This run uses the IHP SG13G2 PDK with a modified .lib file. The gates' delay, capacitance and power values were changed, so the results differ from those of the original IHP SG13G2. The other PDK files (.lef, .gds, wire RC) are unchanged.

## src/rtl/pc_unit_pkg.sv

```systemverilog
// ---------------------------------------------------------------------------
// pc_unit_pkg
//  Shared definitions for the program-counter unit and its return stack:
//  default widths, the PC reset vector, the per-cycle operation encoding and
//  the strobe-to-operation priority decode.
// ---------------------------------------------------------------------------
package pc_unit_pkg;

   localparam int ADDR_W_DEF      = 8;
   localparam int STACK_DEPTH_DEF = 4;

   // PC value loaded by reset; cast to the instance width where used.
   localparam int PC_RESET_VEC    = 0;

   // The single action the unit takes in a given cycle.
   typedef enum logic [2:0] {
      OP_HOLD     = 3'd0,
      OP_INC      = 3'd1,
      OP_LOAD     = 3'd2,
      OP_CALL     = 3'd3,
      OP_RET      = 3'd4,
      OP_CONFLICT = 3'd5
   } pc_op_e;

   // Collapses the decoder strobes into one operation, highest priority first.
   // pc_inc is routinely high together with call/ret; call/ret win silently.
   function automatic pc_op_e decode_op(input logic call,
                                        input logic ret,
                                        input logic pc_load,
                                        input logic pc_inc);
      if (call && ret) return OP_CONFLICT;
      if (ret)         return OP_RET;
      if (call)        return OP_CALL;
      if (pc_load)     return OP_LOAD;
      if (pc_inc)      return OP_INC;
      return OP_HOLD;
   endfunction

endpackage : pc_unit_pkg

```

## src/rtl/pc_unit_ret_stack.sv

```systemverilog
// ---------------------------------------------------------------------------
// ret_stack
//  Bounded LIFO of return addresses with its stack pointer. No priority or
//  error handling lives here: a push while full or a pop while empty is
//  simply ignored, and the parent never asserts push and pop together.
//
//  Ports
//   clk    in   1        rising-edge clock
//   reset  in   1        asynchronous active-high reset (clears sp only)
//   push   in   1        write din at sp, sp <= sp+1
//   pop    in   1        sp <= sp-1 (top entry is already on dout)
//   din    in   ADDR_W   address to push
//   dout   out  ADDR_W   current top entry (stack[sp-1]); 0 when empty
//   full   out  1        sp == DEPTH
//   empty  out  1        sp == 0
// ---------------------------------------------------------------------------
module ret_stack
   import pc_unit_pkg::*;
#(
   parameter int ADDR_W = ADDR_W_DEF,
   parameter int DEPTH  = STACK_DEPTH_DEF
) (
   input  logic              clk,
   input  logic              reset,
   input  logic              push,
   input  logic              pop,
   input  logic [ADDR_W-1:0] din,
   output logic [ADDR_W-1:0] dout,
   output logic              full,
   output logic              empty
);

   localparam int SP_W  = $clog2(DEPTH + 1);
   localparam int IDX_W = (DEPTH > 1) ? $clog2(DEPTH) : 1;

   logic [ADDR_W-1:0] mem_q [DEPTH];
   logic [SP_W-1:0]   sp_q;
   logic [SP_W-1:0]   sp_d;
   logic [IDX_W-1:0]  wr_idx;
   logic [IDX_W-1:0]  top_idx;
   logic              do_push;
   logic              do_pop;

   assign full    = (sp_q == SP_W'(DEPTH));
   assign empty   = (sp_q == '0);

   assign do_push = push && !full;
   assign do_pop  = pop  && !empty;

   // Truncation is safe: wr_idx is only used when not full, top_idx only
   // when not empty, so both stay inside 0..DEPTH-1 whenever they matter.
   assign wr_idx  = IDX_W'(sp_q);
   assign top_idx = IDX_W'(sp_q - SP_W'(1));

   assign dout    = empty ? '0 : mem_q[top_idx];

   // NOTE: every variable assigned in always_comb gets a default first, so no
   // path can leave it unassigned and infer a latch.
   always_comb begin
      sp_d = sp_q;
      if (do_push) begin
         sp_d = sp_q + SP_W'(1);
      end else if (do_pop) begin
         sp_d = sp_q - SP_W'(1);
      end
   end

   // NOTE: sequential state uses non-blocking assignments so every register
   // samples the pre-edge values regardless of block evaluation order.
   always_ff @(posedge clk or posedge reset) begin
      if (reset) begin
         sp_q <= '0;
      end else begin
         sp_q <= sp_d;
      end
   end

   // NOTE: the storage array is deliberately left out of reset; entries above
   // sp are never observed, so clearing them would only cost a reset tree.
   always_ff @(posedge clk) begin
      if (do_push) begin
         mem_q[wr_idx] <= din;
      end
   end

endmodule : ret_stack

```

## src/rtl/pc_unit.sv

```systemverilog
// ---------------------------------------------------------------------------
// pc_unit
//  Program counter that sits right after the instruction decoder. Each cycle
//  the decoder strobes are reduced to one operation (conflict, return, call,
//  load, increment, hold, in that priority) which updates the PC, the
//  return-address stack and a sticky error flag on the rising clock edge.
//  The unit keeps executing legal operations after an error.
//
//  Ports
//   clk          in   1        rising-edge clock
//   reset        in   1        asynchronous active-high reset
//   pc_inc       in   1        advance PC by one
//   pc_load      in   1        PC <= target (JMP / taken JEQ)
//   call         in   1        JMS: push PC+1, PC <= target
//   ret          in   1        BBL: PC <= popped return address
//   target       in   ADDR_W   jump / call destination
//   pc           out  ADDR_W   current program counter (registered)
//   stack_full   out  1        all STACK_DEPTH entries valid
//   stack_empty  out  1        no entries valid
//   stack_err    out  1        sticky overflow / underflow / call-ret conflict
// ---------------------------------------------------------------------------
module pc_unit
   import pc_unit_pkg::*;
#(
   parameter int ADDR_W      = ADDR_W_DEF,
   parameter int STACK_DEPTH = STACK_DEPTH_DEF
) (
   input  logic              clk,
   input  logic              reset,
   input  logic              pc_inc,
   input  logic              pc_load,
   input  logic              call,
   input  logic              ret,
   input  logic [ADDR_W-1:0] target,
   output logic [ADDR_W-1:0] pc,
   output logic              stack_full,
   output logic              stack_empty,
   output logic              stack_err
);

   pc_op_e            op;
   logic [ADDR_W-1:0] pc_q;
   logic [ADDR_W-1:0] pc_d;
   logic              err_q;
   logic              err_d;
   logic [ADDR_W-1:0] pc_plus1;
   logic              stk_push;
   logic              stk_pop;
   logic [ADDR_W-1:0] stk_top;
   logic              stk_full;
   logic              stk_empty;

   assign op       = decode_op(call, ret, pc_load, pc_inc);

   // Natural ADDR_W-bit wrap: both the increment and the pushed return
   // address roll over from all-ones to zero without any special case.
   assign pc_plus1 = pc_q + ADDR_W'(1);

   always_comb begin
      pc_d     = pc_q;
      err_d    = err_q;
      stk_push = 1'b0;
      stk_pop  = 1'b0;
      unique case (op)
         OP_CONFLICT: begin
            err_d = 1'b1;
         end
         OP_RET: begin
            if (stk_empty) begin
               err_d = 1'b1;
            end else begin
               pc_d    = stk_top;
               stk_pop = 1'b1;
            end
         end
         OP_CALL: begin
            // Overflow aborts the whole call: no push and no jump.
            if (stk_full) begin
               err_d = 1'b1;
            end else begin
               stk_push = 1'b1;
               pc_d     = target;
            end
         end
         OP_LOAD: pc_d = target;
         OP_INC:  pc_d = pc_plus1;
         default: ;
      endcase
   end

   always_ff @(posedge clk or posedge reset) begin
      if (reset) begin
         pc_q  <= ADDR_W'(PC_RESET_VEC);
         err_q <= 1'b0;
      end else begin
         pc_q  <= pc_d;
         err_q <= err_d;
      end
   end

   ret_stack #(
      .ADDR_W (ADDR_W),
      .DEPTH  (STACK_DEPTH)
   ) u_ret_stack (
      .clk   (clk),
      .reset (reset),
      .push  (stk_push),
      .pop   (stk_pop),
      .din   (pc_plus1),
      .dout  (stk_top),
      .full  (stk_full),
      .empty (stk_empty)
   );

   assign pc          = pc_q;
   assign stack_full  = stk_full;
   assign stack_empty = stk_empty;
   assign stack_err   = err_q;

endmodule : pc_unit

```

## config.mk

```make
export PLATFORM = ihp-sg13g2
export DESIGN_NAME = pc_unit
export DESIGN_NICKNAME = d
export VERILOG_FILES = /design/src/rtl/pc_unit_pkg.sv /design/src/rtl/pc_unit_ret_stack.sv /design/src/rtl/pc_unit.sv
export SDC_FILE = /design/constraint.sdc
export NUM_CORES = 1
export LEC_CHECK = 0
export BUFFER_PORTS_ARGS = -buffer_cell sg13g2_buf_4
export CORE_MARGIN = 25
export CORE_UTILIZATION = 60
export DETAILED_ROUTE_END_ITERATION = 7
export GPL_ROUTABILITY_DRIVEN = 0
export LIB_FILES = /design/modified/sg13g2_stdcell_typ_1p20V_25C.lib
export PLACE_DENSITY = 0.91
export SETUP_SLACK_MARGIN = 0.05
export SYNTH_ARGS = -nofsm -noshare
export SYNTH_HDL_FRONTEND = slang
export SYNTH_SLANG_ARGS = --single-unit
```

## constraint.sdc

```tcl
create_clock -name clk -period 1.41 [get_ports clk]
set_input_delay 0.0705 -clock clk [delete_from_list [all_inputs] [get_ports clk]]
set_output_delay 0.0705 -clock clk [all_outputs]
set_load 0.1 [all_outputs]
```

## ihp-sg13g2_excerpts/config.mk

```make
# From ihp-sg13g2/config.mk (excerpt)
# A value set with ?= is a default, which the design's own settings replace.
export DONT_USE_CELLS += \
sg13g2_lgcp_1 \
sg13g2_sighold \
sg13g2_slgcp_1 \
sg13g2_dfrbp_2
export MIN_ROUTING_LAYER    ?= Metal2
export MAX_ROUTING_LAYER    ?= Metal5
```

## ihp-sg13g2_excerpts/tech.lef

```lef
# From ihp-sg13g2/lef/sg13g2_tech.lef (excerpt)
LAYER Metal1
  TYPE ROUTING ;
  DIRECTION HORIZONTAL ;
  PITCH 0.42 ;
  WIDTH 0.16 ;
END Metal1
LAYER Metal2
  TYPE ROUTING ;
  DIRECTION VERTICAL ;
  PITCH 0.48 ;
  WIDTH 0.20 ;
END Metal2
LAYER Metal3
  TYPE ROUTING ;
  DIRECTION HORIZONTAL ;
  PITCH 0.42 ;
  WIDTH 0.20 ;
END Metal3
LAYER Metal4
  TYPE ROUTING ;
  DIRECTION VERTICAL ;
  PITCH 0.48 ;
  WIDTH 0.20 ;
END Metal4
LAYER Metal5
  TYPE ROUTING ;
  DIRECTION HORIZONTAL ;
  PITCH 0.42 ;
  WIDTH 0.20 ;
END Metal5
# From ihp-sg13g2/lef/sg13g2_stdcell.lef (excerpt)
SITE CoreSite
  CLASS CORE ;
  SIZE 0.48 BY 3.78 ;
END CoreSite
```

## ihp-sg13g2_excerpts/setRC.tcl

```tcl
# From ihp-sg13g2/setRC.tcl (excerpt)
# kohm/um and pF/um, for estimates until the routed wires are extracted.
set_layer_rc -layer Metal2 -resistance 2.53519E-03 -capacitance 1.69121E-04
set_layer_rc -layer Metal3 -resistance 1.54329E-03 -capacitance 1.82832E-04
set_layer_rc -layer Metal4 -resistance 6.31424E-04 -capacitance 1.66454E-04
set_layer_rc -layer Metal5 -resistance 6.84051E-04 -capacitance 8.57431E-05
set_wire_rc -signal -resistance 2.07259E-03 -capacitance 1.73072E-04
set_wire_rc -clock -resistance 2.48603E-03 -capacitance 1.44812E-04
```

## ihp-sg13g2_excerpts/modified/cells.lib

```liberty
/* modified .lib (not the original values) */
/* Excerpt of the modified library that the flow read. Cells: for some kinds of gate, the type with
   the most total area after synthesis. It also covers part of the worst setup path after synthesis.
   Delay tables are given for some arcs of that path, cut to the rows and columns near its slews and
   loads. Where several tables fit an arc's edges, the slowest sets its delay; tables that set no
   delay on this path are left out. The other tables are samples, cut to their first index points.
   Everything else is left out. */
/* /design/modified/sg13g2_stdcell_typ_1p20V_25C.lib (modified) */
library (sg13g2_stdcell_typ_1p20V_25C) {
  delay_model : table_lookup;
  capacitive_load_unit (1,pf);
  leakage_power_unit : "1pW";
  time_unit : "1ns";
  voltage_unit : "1V";
  nom_voltage : 1.2;
  power_lut_template (POWER_7x7ds1) {
    variable_1 : input_transition_time;
    variable_2 : total_output_net_capacitance;
  }
  lu_table_template (TIMING_DELAY_7x7ds1) {
    variable_1 : input_net_transition;
    variable_2 : total_output_net_capacitance;
  }
  power_lut_template (passive_POWER_7x1ds1) {
    variable_1 : input_transition_time;
  }
  cell (sg13g2_a21oi_1) {
    area : 9.072;
    cell_leakage_power : 107.608;
    pin (Y) {
      direction : "output";
      function : "!((A1*A2)+B1)";
      timing () {
        related_pin : "A1";
        timing_sense : negative_unate;
        timing_type : combinational;
        cell_rise (TIMING_DELAY_7x7ds1) {
          index_1 ("0.0186, 0.0966");
          index_2 ("0.001, 0.0234");
          values ( \
            "0.0544158, 0.207295", \
            "0.0842714, 0.244948" \
          );
        }
      }
      internal_power () {
        related_pin : "B1";
        rise_power (POWER_7x7ds1) {
          index_1 ("0.0186, 0.0966");
          index_2 ("0.001, 0.0234, 0.039");
          values ( \
            "0.00257959, 0.00309428, 0.0030468", \
            "0.00251122, 0.00280801, 0.00286326" \
          );
        }
      }
    }
    pin (A1) {
      direction : "input";
      capacitance : 0.00286322;
      rise_capacitance : 0.00283662;
      fall_capacitance : 0.00288982;
    }
    pin (A2) {
      direction : "input";
      capacitance : 0.00289702;
      rise_capacitance : 0.00294103;
      fall_capacitance : 0.002853;
    }
    pin (B1) {
      direction : "input";
      capacitance : 0.00273438;
      rise_capacitance : 0.00280136;
      fall_capacitance : 0.0026674;
    }
  }
  cell (sg13g2_and3_1) {
    area : 12.7008;
    cell_leakage_power : 133.462;
    pin (X) {
      direction : "output";
      function : "(A*B*C)";
      timing () {
        related_pin : "A";
        timing_sense : positive_unate;
        timing_type : combinational;
        cell_rise (TIMING_DELAY_7x7ds1) {
          index_1 ("0.0186, 0.0966");
          index_2 ("0.001, 0.0234, 0.039");
          values ( \
            "0.0943954, 0.173783, 0.219945", \
            "0.127785, 0.207709, 0.254172" \
          );
        }
      }
    }
    pin (A) {
      direction : "input";
      capacitance : 0.00235822;
      rise_capacitance : 0.0023516;
      fall_capacitance : 0.00236483;
    }
    pin (B) {
      direction : "input";
      capacitance : 0.0023384;
      rise_capacitance : 0.00237757;
      fall_capacitance : 0.00229923;
    }
    pin (C) {
      direction : "input";
      capacitance : 0.00234591;
      rise_capacitance : 0.00239625;
      fall_capacitance : 0.00229557;
    }
  }
  cell (sg13g2_buf_1) {
    area : 7.2576;
    pin (X) {
      direction : "output";
      function : "A";
      timing () {
        related_pin : "A";
        timing_sense : positive_unate;
        timing_type : combinational;
        cell_fall (TIMING_DELAY_7x7ds1) {
          index_1 ("0.0966, 0.174, 0.3294, 0.6408");
          index_2 ("0.0234, 0.039");
          values ( \
            "0.142136, 0.177085", \
            "0.163464, 0.198522", \
            "0.194589, 0.229552", \
            "0.237272, 0.27227" \
          );
        }
      }
    }
    pin (A) {
      direction : "input";
      capacitance : 0.00187861;
      rise_capacitance : 0.00190297;
      fall_capacitance : 0.00185426;
    }
  }
  cell (sg13g2_buf_4) {
    area : 14.5152;
    cell_leakage_power : 249.642;
    pin (X) {
      direction : "output";
      function : "A";
      timing () {
        related_pin : "A";
        timing_sense : positive_unate;
        timing_type : combinational;
        cell_fall (TIMING_DELAY_7x7ds1) {
          index_1 ("0.0186, 0.0966, 0.174");
          index_2 ("0.001, 0.0936, 0.156");
          values ( \
            "0.0624446, 0.126646, 0.162059", \
            "0.0998451, 0.165055, 0.200625", \
            "0.124525, 0.191821, 0.227359" \
          );
        }
      }
    }
    pin (A) {
      direction : "input";
      capacitance : 0.00307278;
      rise_capacitance : 0.00320314;
      fall_capacitance : 0.00294244;
    }
  }
  cell (sg13g2_dfrbpq_1) {
    area : 48.9888;
    cell_leakage_power : 469.675;
    pin (Q) {
      direction : "output";
      function : "IQ";
      timing () {
        related_pin : "CLK";
        timing_sense : non_unate;
        timing_type : rising_edge;
        cell_fall (TIMING_DELAY_7x7ds1) {
          index_1 ("0.0186, 0.0966, 0.174");
          index_2 ("0.001, 0.0234, 0.039");
          values ( \
            "0.092571, 0.125471, 0.146239", \
            "0.115136, 0.148112, 0.168962", \
            "0.130306, 0.163264, 0.184091" \
          );
        }
      }
    }
    pin (CLK) {
      direction : "input";
      capacitance : 0.00249271;
      rise_capacitance : 0.00267242;
      fall_capacitance : 0.00228306;
      internal_power () {
        rise_power (passive_POWER_7x1ds1) {
          index_1 ("0.0186, 0.0966, 0.174");
          values ( \
            "0.0112677, 0.0108737, 0.0109006" \
          );
        }
      }
    }
    pin (D) {
      direction : "input";
      capacitance : 0.00127766;
      rise_capacitance : 0.00126858;
      fall_capacitance : 0.00128675;
    }
    pin (RESET_B) {
      direction : "input";
      capacitance : 0.00457799;
      rise_capacitance : 0.00458693;
      fall_capacitance : 0.00457054;
    }
    ff (IQ,IQN) {
      clear : "RESET_B'";
      clocked_on : "CLK";
      next_state : "D";
    }
  }
  cell (sg13g2_inv_1) {
    area : 5.4432;
    cell_leakage_power : 50.4026;
    pin (Y) {
      direction : "output";
      function : "!(A)";
      timing () {
        related_pin : "A";
        timing_sense : negative_unate;
        timing_type : combinational;
        cell_rise (TIMING_DELAY_7x7ds1) {
          index_1 ("0.0186, 0.0966");
          index_2 ("0.001, 0.0234, 0.039");
          values ( \
            "0.0143953, 0.0594278, 0.0896959", \
            "0.0278834, 0.0891653, 0.120639" \
          );
        }
      }
    }
    pin (A) {
      direction : "input";
      capacitance : 0.00321154;
      rise_capacitance : 0.0032695;
      fall_capacitance : 0.0031536;
    }
  }
  cell (sg13g2_mux4_1) {
    area : 38.1024;
    cell_leakage_power : 409.178;
    pin (X) {
      direction : "output";
      function : "(A0*(!S0*!S1))+(A1*(S0*!S1))+(A2*(!S0*S1))+(A3*(S0*S1))";
      timing () {
        related_pin : "A0";
        timing_sense : positive_unate;
        timing_type : combinational;
        cell_rise (TIMING_DELAY_7x7ds1) {
          index_1 ("0.0186, 0.0966, 0.174");
          index_2 ("0.001, 0.0234, 0.039");
          values ( \
            "0.125119, 0.197629, 0.238549", \
            "0.155106, 0.227739, 0.268675", \
            "0.180183, 0.253679, 0.294633" \
          );
        }
      }
      internal_power () {
        related_pin : "S1";
        rise_power (POWER_7x7ds1) {
          index_1 ("0.0186, 0.0966");
          index_2 ("0.001, 0.0234");
          values ( \
            "0.00914686, 0.00951487", \
            "0.00950774, 0.00995349" \
          );
        }
      }
    }
    pin (A0) {
      direction : "input";
      capacitance : 0.00236504;
      rise_capacitance : 0.002402;
      fall_capacitance : 0.00232808;
    }
    pin (A1) {
      direction : "input";
      capacitance : 0.00234578;
      rise_capacitance : 0.00238047;
      fall_capacitance : 0.0023111;
    }
    pin (A2) {
      direction : "input";
      capacitance : 0.00236389;
      rise_capacitance : 0.00239938;
      fall_capacitance : 0.0023284;
    }
    pin (A3) {
      direction : "input";
      capacitance : 0.00241639;
      rise_capacitance : 0.00245088;
      fall_capacitance : 0.00238189;
    }
    pin (S0) {
      direction : "input";
      capacitance : 0.00701146;
      rise_capacitance : 0.00835606;
      fall_capacitance : 0.00566687;
    }
    pin (S1) {
      direction : "input";
      capacitance : 0.00426534;
      rise_capacitance : 0.0043123;
      fall_capacitance : 0.00421838;
    }
  }
  cell (sg13g2_nand2_1) {
    area : 7.2576;
    cell_leakage_power : 122.681;
    pin (Y) {
      direction : "output";
      function : "!(A*B)";
      timing () {
        related_pin : "A";
        timing_sense : negative_unate;
        timing_type : combinational;
        cell_fall (TIMING_DELAY_7x7ds1) {
          index_1 ("0.3294, 0.6408, 1.263");
          index_2 ("0.001, 0.0234");
          values ( \
            "0.0850007, 0.262298", \
            "0.110403, 0.346519", \
            "0.145782, 0.46752" \
          );
        }
      }
      timing () {
        related_pin : "B";
        timing_sense : negative_unate;
        timing_type : combinational;
        cell_rise (TIMING_DELAY_7x7ds1) {
          index_1 ("0.0186, 0.0966, 0.174, 0.3294");
          index_2 ("0.001, 0.0234");
          values ( \
            "0.0270087, 0.0920417", \
            "0.0532813, 0.136142", \
            "0.0672567, 0.171462", \
            "0.0857329, 0.226798" \
          );
        }
      }
    }
    pin (A) {
      direction : "input";
      capacitance : 0.00303023;
      rise_capacitance : 0.00307402;
      fall_capacitance : 0.00298643;
    }
    pin (B) {
      direction : "input";
      capacitance : 0.00312703;
      rise_capacitance : 0.00325083;
      fall_capacitance : 0.00300321;
    }
  }
  cell (sg13g2_nor2_1) {
    area : 7.2576;
    cell_leakage_power : 89.5574;
    pin (Y) {
      direction : "output";
      function : "!(A+B)";
    }
    pin (A) {
      direction : "input";
      capacitance : 0.00258458;
      rise_capacitance : 0.00256035;
      fall_capacitance : 0.0026088;
    }
    pin (B) {
      direction : "input";
      capacitance : 0.0024812;
      rise_capacitance : 0.00254385;
      fall_capacitance : 0.00241854;
    }
  }
  cell (sg13g2_nor3_2) {
    area : 16.3296;
    pin (Y) {
      direction : "output";
      function : "!(A+B+C)";
      timing () {
        related_pin : "C";
        timing_sense : negative_unate;
        timing_type : combinational;
        cell_rise (TIMING_DELAY_7x7ds1) {
          index_1 ("0.0186, 0.0966, 0.174");
          index_2 ("0.078, 0.1296");
          values ( \
            "0.289162, 0.456996", \
            "0.311384, 0.479811", \
            "0.333992, 0.502332" \
          );
        }
      }
    }
    pin (A) {
      direction : "input";
      capacitance : 0.00489574;
      rise_capacitance : 0.00483982;
      fall_capacitance : 0.00495165;
    }
    pin (B) {
      direction : "input";
      capacitance : 0.00488903;
      rise_capacitance : 0.00488763;
      fall_capacitance : 0.00489042;
    }
    pin (C) {
      direction : "input";
      capacitance : 0.00473607;
      rise_capacitance : 0.00488168;
      fall_capacitance : 0.00459046;
    }
  }
  cell (sg13g2_o21ai_1) {
    area : 9.072;
    cell_leakage_power : 122.841;
    pin (Y) {
      direction : "output";
      function : "!((A1+A2)*B1)";
      timing () {
        related_pin : "B1";
        timing_sense : negative_unate;
        timing_type : combinational;
        when : "(!A1 * A2)";
        cell_fall (TIMING_DELAY_7x7ds1) {
          index_1 ("0.0186, 0.0966");
          index_2 ("0.001, 0.0234");
          values ( \
            "0.0250367, 0.102845", \
            "0.0420813, 0.135222" \
          );
        }
      }
    }
    pin (A1) {
      direction : "input";
      capacitance : 0.00323669;
      rise_capacitance : 0.00332561;
      fall_capacitance : 0.00314776;
    }
    pin (A2) {
      direction : "input";
      capacitance : 0.00320698;
      rise_capacitance : 0.00338644;
      fall_capacitance : 0.00302751;
    }
    pin (B1) {
      direction : "input";
      capacitance : 0.00308124;
      rise_capacitance : 0.00316764;
      fall_capacitance : 0.00299485;
    }
  }
  cell (sg13g2_or2_2) {
    area : 10.8864;
    cell_leakage_power : 235.367;
    pin (X) {
      direction : "output";
      function : "(A+B)";
      timing () {
        related_pin : "A";
        timing_sense : positive_unate;
        timing_type : combinational;
        cell_rise (TIMING_DELAY_7x7ds1) {
          index_1 ("0.0186, 0.0966, 0.174");
          index_2 ("0.001, 0.0468, 0.078");
          values ( \
            "0.055925, 0.116077, 0.152746", \
            "0.0908225, 0.15162, 0.188275", \
            "0.114662, 0.177259, 0.213854" \
          );
        }
      }
    }
    pin (A) {
      direction : "input";
      capacitance : 0.00230872;
      rise_capacitance : 0.00229771;
      fall_capacitance : 0.00231975;
    }
    pin (B) {
      direction : "input";
      capacitance : 0.00214661;
      rise_capacitance : 0.00219587;
      fall_capacitance : 0.00209735;
    }
  }
  cell (sg13g2_tiehi) {
    area : 7.2576;
    cell_leakage_power : 41.2269;
    pin (L_HI) {
      direction : "output";
      function : "1";
    }
  }
  cell (sg13g2_xnor2_1) {
    area : 14.5152;
    cell_leakage_power : 200.61;
    pin (Y) {
      direction : "output";
      function : "!(A^B)";
      timing () {
        related_pin : "A";
        timing_sense : non_unate;
        timing_type : combinational;
        cell_rise (TIMING_DELAY_7x7ds1) {
          index_1 ("0.0186, 0.0966, 0.174");
          index_2 ("0.001, 0.0234, 0.039");
          values ( \
            "0.0407971, 0.139811, 0.20726", \
            "0.0614534, 0.163937, 0.231659", \
            "0.0742854, 0.184775, 0.253082" \
          );
        }
      }
    }
    pin (A) {
      direction : "input";
      capacitance : 0.00584666;
      rise_capacitance : 0.00588118;
      fall_capacitance : 0.00581214;
    }
    pin (B) {
      direction : "input";
      capacitance : 0.00529184;
      rise_capacitance : 0.00531399;
      fall_capacitance : 0.00526969;
    }
  }
}
```

(results with the modified .lib)
# Use of the excerpt's cells after synthesis

Cells by type:

| library cell                  | count | area (µm²) |
|---|---|---|
| dfrbpq_1                      | 44    | 2,155.5 |
| mux4_1                        | 8     | 304.8 |
| a21oi_1                       | 29    | 263.1 |
| nor2_1                        | 34    | 246.8 |
| o21ai_1                       | 17    | 154.2 |
| nand2_1                       | 13    | 94.3 |
| xnor2_1                       | 6     | 87.1 |
| buf_4                         | 5     | 72.6 |
| inv_1                         | 7     | 38.1 |
| and3_1                        | 2     | 25.4 |
| nor3_2                        | 1     | 16.3 |
| buf_1                         | 2     | 14.5 |
| or2_2                         | 1     | 10.9 |
| tiehi                         | 1     | 7.3 |
| types not in the excerpt (17) | 45    | 580.5 |
| total                         | 215   | 4,071.4 |

# Worst setup path after synthesis, arc by arc

Ideal clock, no wire load.

Path kind: reg2reg
Clock arrival at the launching flip-flop: 0.0000 ns

Arc by arc:

| library cell | timing arc | edge in and out | input slew (ns) | output load (pF) | cell delay (ns) |
|---|---|---|---|---|---|
| dfrbpq_1     | CLK->Q     | rise->fall      | 0.0000          | 0.0029           | 0.0900 |
| buf_4        | A->X       | fall->fall      | 0.0120          | 0.0347           | 0.0826 |
| nor3_2       | C->Y       | fall->rise      | 0.0407          | 0.1081           | 0.3934 |
| nand2_1      | A->Y       | rise->fall      | 0.5128          | 0.0199           | 0.2785 |
| buf_1        | A->X       | fall->fall      | 0.2175          | 0.0307           | 0.1886 |
| nand2_1      | B->Y       | fall->rise      | 0.1037          | 0.0032           | 0.0628 |
| o21ai_1      | B1->Y      | rise->fall      | 0.0442          | 0.0013           | 0.0317 |

Data arrival time: 1.1277 ns
Required time: 1.3361 ns
Path slack: 0.2084 ns

(results with the modified .lib)
==> impl_metrics.env <==
export IMPL_die_h_um=132
export IMPL_rows=21
export IMPL_cap_violations=0
export IMPL_die_w_um=132
export IMPL_cts_resized_gates=0
export IMPL_ys_top_cells_by_count="dfrbpq_1, nor2_1, a21oi_1, o21ai_1, nand2_1"
export IMPL_peakVddDrop_mv=5.43
export IMPL_finalSetupViolCount=0
export IMPL_crit_fanout=8
export IMPL_drt_first_iter_violations=97
export IMPL_path_cells="buf_1, buf_2, mux4_1, or2_1, a221oi_1, a21oi_1"
export IMPL_gr_total_overflow=0
export IMPL_synth_most_common_cell="dfrbpq_1"
export IMPL_cts_buffer_depth=2
export IMPL_tightest_slew_ns=0.308
export IMPL_track_usage=0.0563
export IMPL_area_delta_synth_final_pct=16.3
export IMPL_clkTransAtPathRegs_ns=0.04
export IMPL_routed_wl_um=7040
export IMPL_tritoncts="done"
export IMPL_hold_class="in2async"
export IMPL_fmax_mhz=889
export IMPL_clock_latency_ns=0.22
export IMPL_cts_hold_buf=0
export IMPL_ys_ff_latch=44
export IMPL_setup_worst_path_class="reg2reg"
export IMPL_start_kind="register"
export IMPL_finalClockSkew_ns=0.00451
export IMPL_synth_top_area_cell="dfrbpq_1"
export IMPL_synth_cell_types=31
export IMPL_outcome="complete, no violations"
export IMPL_hold_ws_ns=0.0645
export IMPL_use_metal3=0.0907
export IMPL_finalMaxSlewViolations=0
export IMPL_slew_headroom=0.877
export IMPL_arrival_ns=1.27
export IMPL_ys_seq_area_frac=0.529
export IMPL_syn_inst=215
export IMPL_cts_sinks=44
export IMPL_end_kind="register"
export IMPL_ctsHtreeMaxLevel=3
export IMPL_busiest_layer="Metal2"
export IMPL_synth_warnings=1
export IMPL_vias_per_cell=6.24
export IMPL_crit_family="buffers and inverters"
export IMPL_io_pins=25
export IMPL_fanout_violations=0
export IMPL_avgSynthCellArea_um2=18.9
export IMPL_tapCellCount=0
export IMPL_antenna_found_initial=0
export IMPL_critPathSlowestCell="buf_1"
export IMPL_portBuffers=24
export IMPL_cts_buffers=9
export IMPL_grt_max_degree=9
export IMPL_num_vias=1785
export IMPL_grt_pass1_vias=1759
export IMPL_layout_min_cycle_time_ns=1.12
export IMPL_hold_viol=0
export IMPL_gr_usage_metal2=0.140
export IMPL_gr_usage_metal4=0
export IMPL_synth_top_area_share=0.529
export IMPL_slowest_delay_ns=0.20
export IMPL_p_leak_nw=113
export IMPL_final_net_count=298
export IMPL_cts_root_buf="buf_4"
export IMPL_start_util=0.629
export IMPL_period_share=0.798
export IMPL_core_mm2=0.00648
export IMPL_antenna_cells=0
export IMPL_grt_first_pass_wirelength_um=11100
export IMPL_critPathBufInv=2
export IMPL_syn_area_mm2=0.00407
export IMPL_first_pass_iters=4
export IMPL_drc=0
export IMPL_hpwlAfterDp_um=5540
export IMPL_wl_per_cell_um=24.6
export IMPL_synth_main_ff_cell="dfrbpq_1"
export IMPL_die_area_mm2=0.0175
export IMPL_required_ns=1.56
export IMPL_rsz0062_at_grt="false"
export IMPL_powerDensity_mw_per_mm2=1140
export IMPL_final_setup_tns_ns=0
export IMPL_drive_gt1_frac=0.147
export IMPL_cts_setup_buffers=0
export IMPL_drtAntennaViolNets=0
export IMPL_ys_top_cells_by_area="dfrbpq_1, mux4_1, a21oi_1"
## state kept, by name, indices dropped and copies added, names as in the netlist
register / flops
u_ret_stack.mem_q: 32
stack_err: 1
pc: 8
u_ret_stack.sp_q: 3
## kinds of logic (layout without fill, tap and decap cells)
kind of cell / after synthesis / in the layout / synth area share
XOR/XNOR: 8 / 8 / 0.0285
multiplexers: 13 / 13 / 0.0972
buffers and inverters: 21 / 61 / 0.0588
AND/OR/NAND/NOR: 69 / 69 / 0.139
AO/OA/AOI/OAI: 59 / 59 / 0.145
other: 1 / 32 / 0.00178
flip-flops: 44 / 44 / 0.529
## cells in the final DEF (no fill, tap or decap), types with 2 or more instances in the layout
cell / count
nor2_2: 2
buf_1: 16
o21ai_1: 17
mux4_1: 8
nand2b_1: 6
mux2_1: 5
xor2_1: 2
a22oi_1: 3
nor2_1: 34
dfrbpq_1: 44
and3_1: 2
a21oi_1: 29
buf_2: 5
tiehi: 32
inv_1: 7
nand2_1: 13
nor3_1: 2
a21o_1: 3
buf_4: 33
a221oi_1: 7
nand3_1: 3
xnor2_1: 6
## final timing paths
kind                                          from                       to  slack, ns  depth (start not counted)
max                            u_ret_stack.sp_q[1]                    pc[5]       0.29                          6
min                                          reset                    pc[0]       0.06                          2
max reg2reg                    u_ret_stack.sp_q[1]                    pc[5]       0.29                          6
min reg2reg                u_ret_stack.mem_q[0][0]  u_ret_stack.mem_q[0][0]       0.19                          2
max in group asynchronous                    reset      u_ret_stack.sp_q[0]       1.09                          3
min in group clk                         target[0]                    pc[0]       0.10                          3
## where the power goes
part | internal [mW] | switching [mW]
registers | 2.50 | 0.245
logic | 0.917 | 1.03
clock network | 0.452 | 0.254
## final cells by class
type | instances | area (um^2)
flip-flops and latches | 44 | 2160
inverters | 7 | 38.1
tie cells | 32 | 232
multi-input cells | 149 | 1670
clock buffers | 13 | 167
repair buffers | 41 | 474
fillers | 269 | 1740
## metrics by stage
stage               power, mW  area, um^2  utilization  instances  setup slack, ns
floorplan                4.27        4300            -        246            0.208
global placement         4.64        4570        0.705        273            0.368
detailed placement       4.69        4570        0.705        273            0.344
CTS                      5.40        4740        0.731        286            0.313
global route             5.62        4740        0.731        286            0.234
finish                   5.40        4740        0.731        286            0.285
## metal layers
layer,vias up,wire (um)
Metal4,0,149
Metal3,42,3160
Metal5,-,0
Metal1,904,-
Metal2,839,3740
No activity file was read; power rests on OpenSTA's default activity.
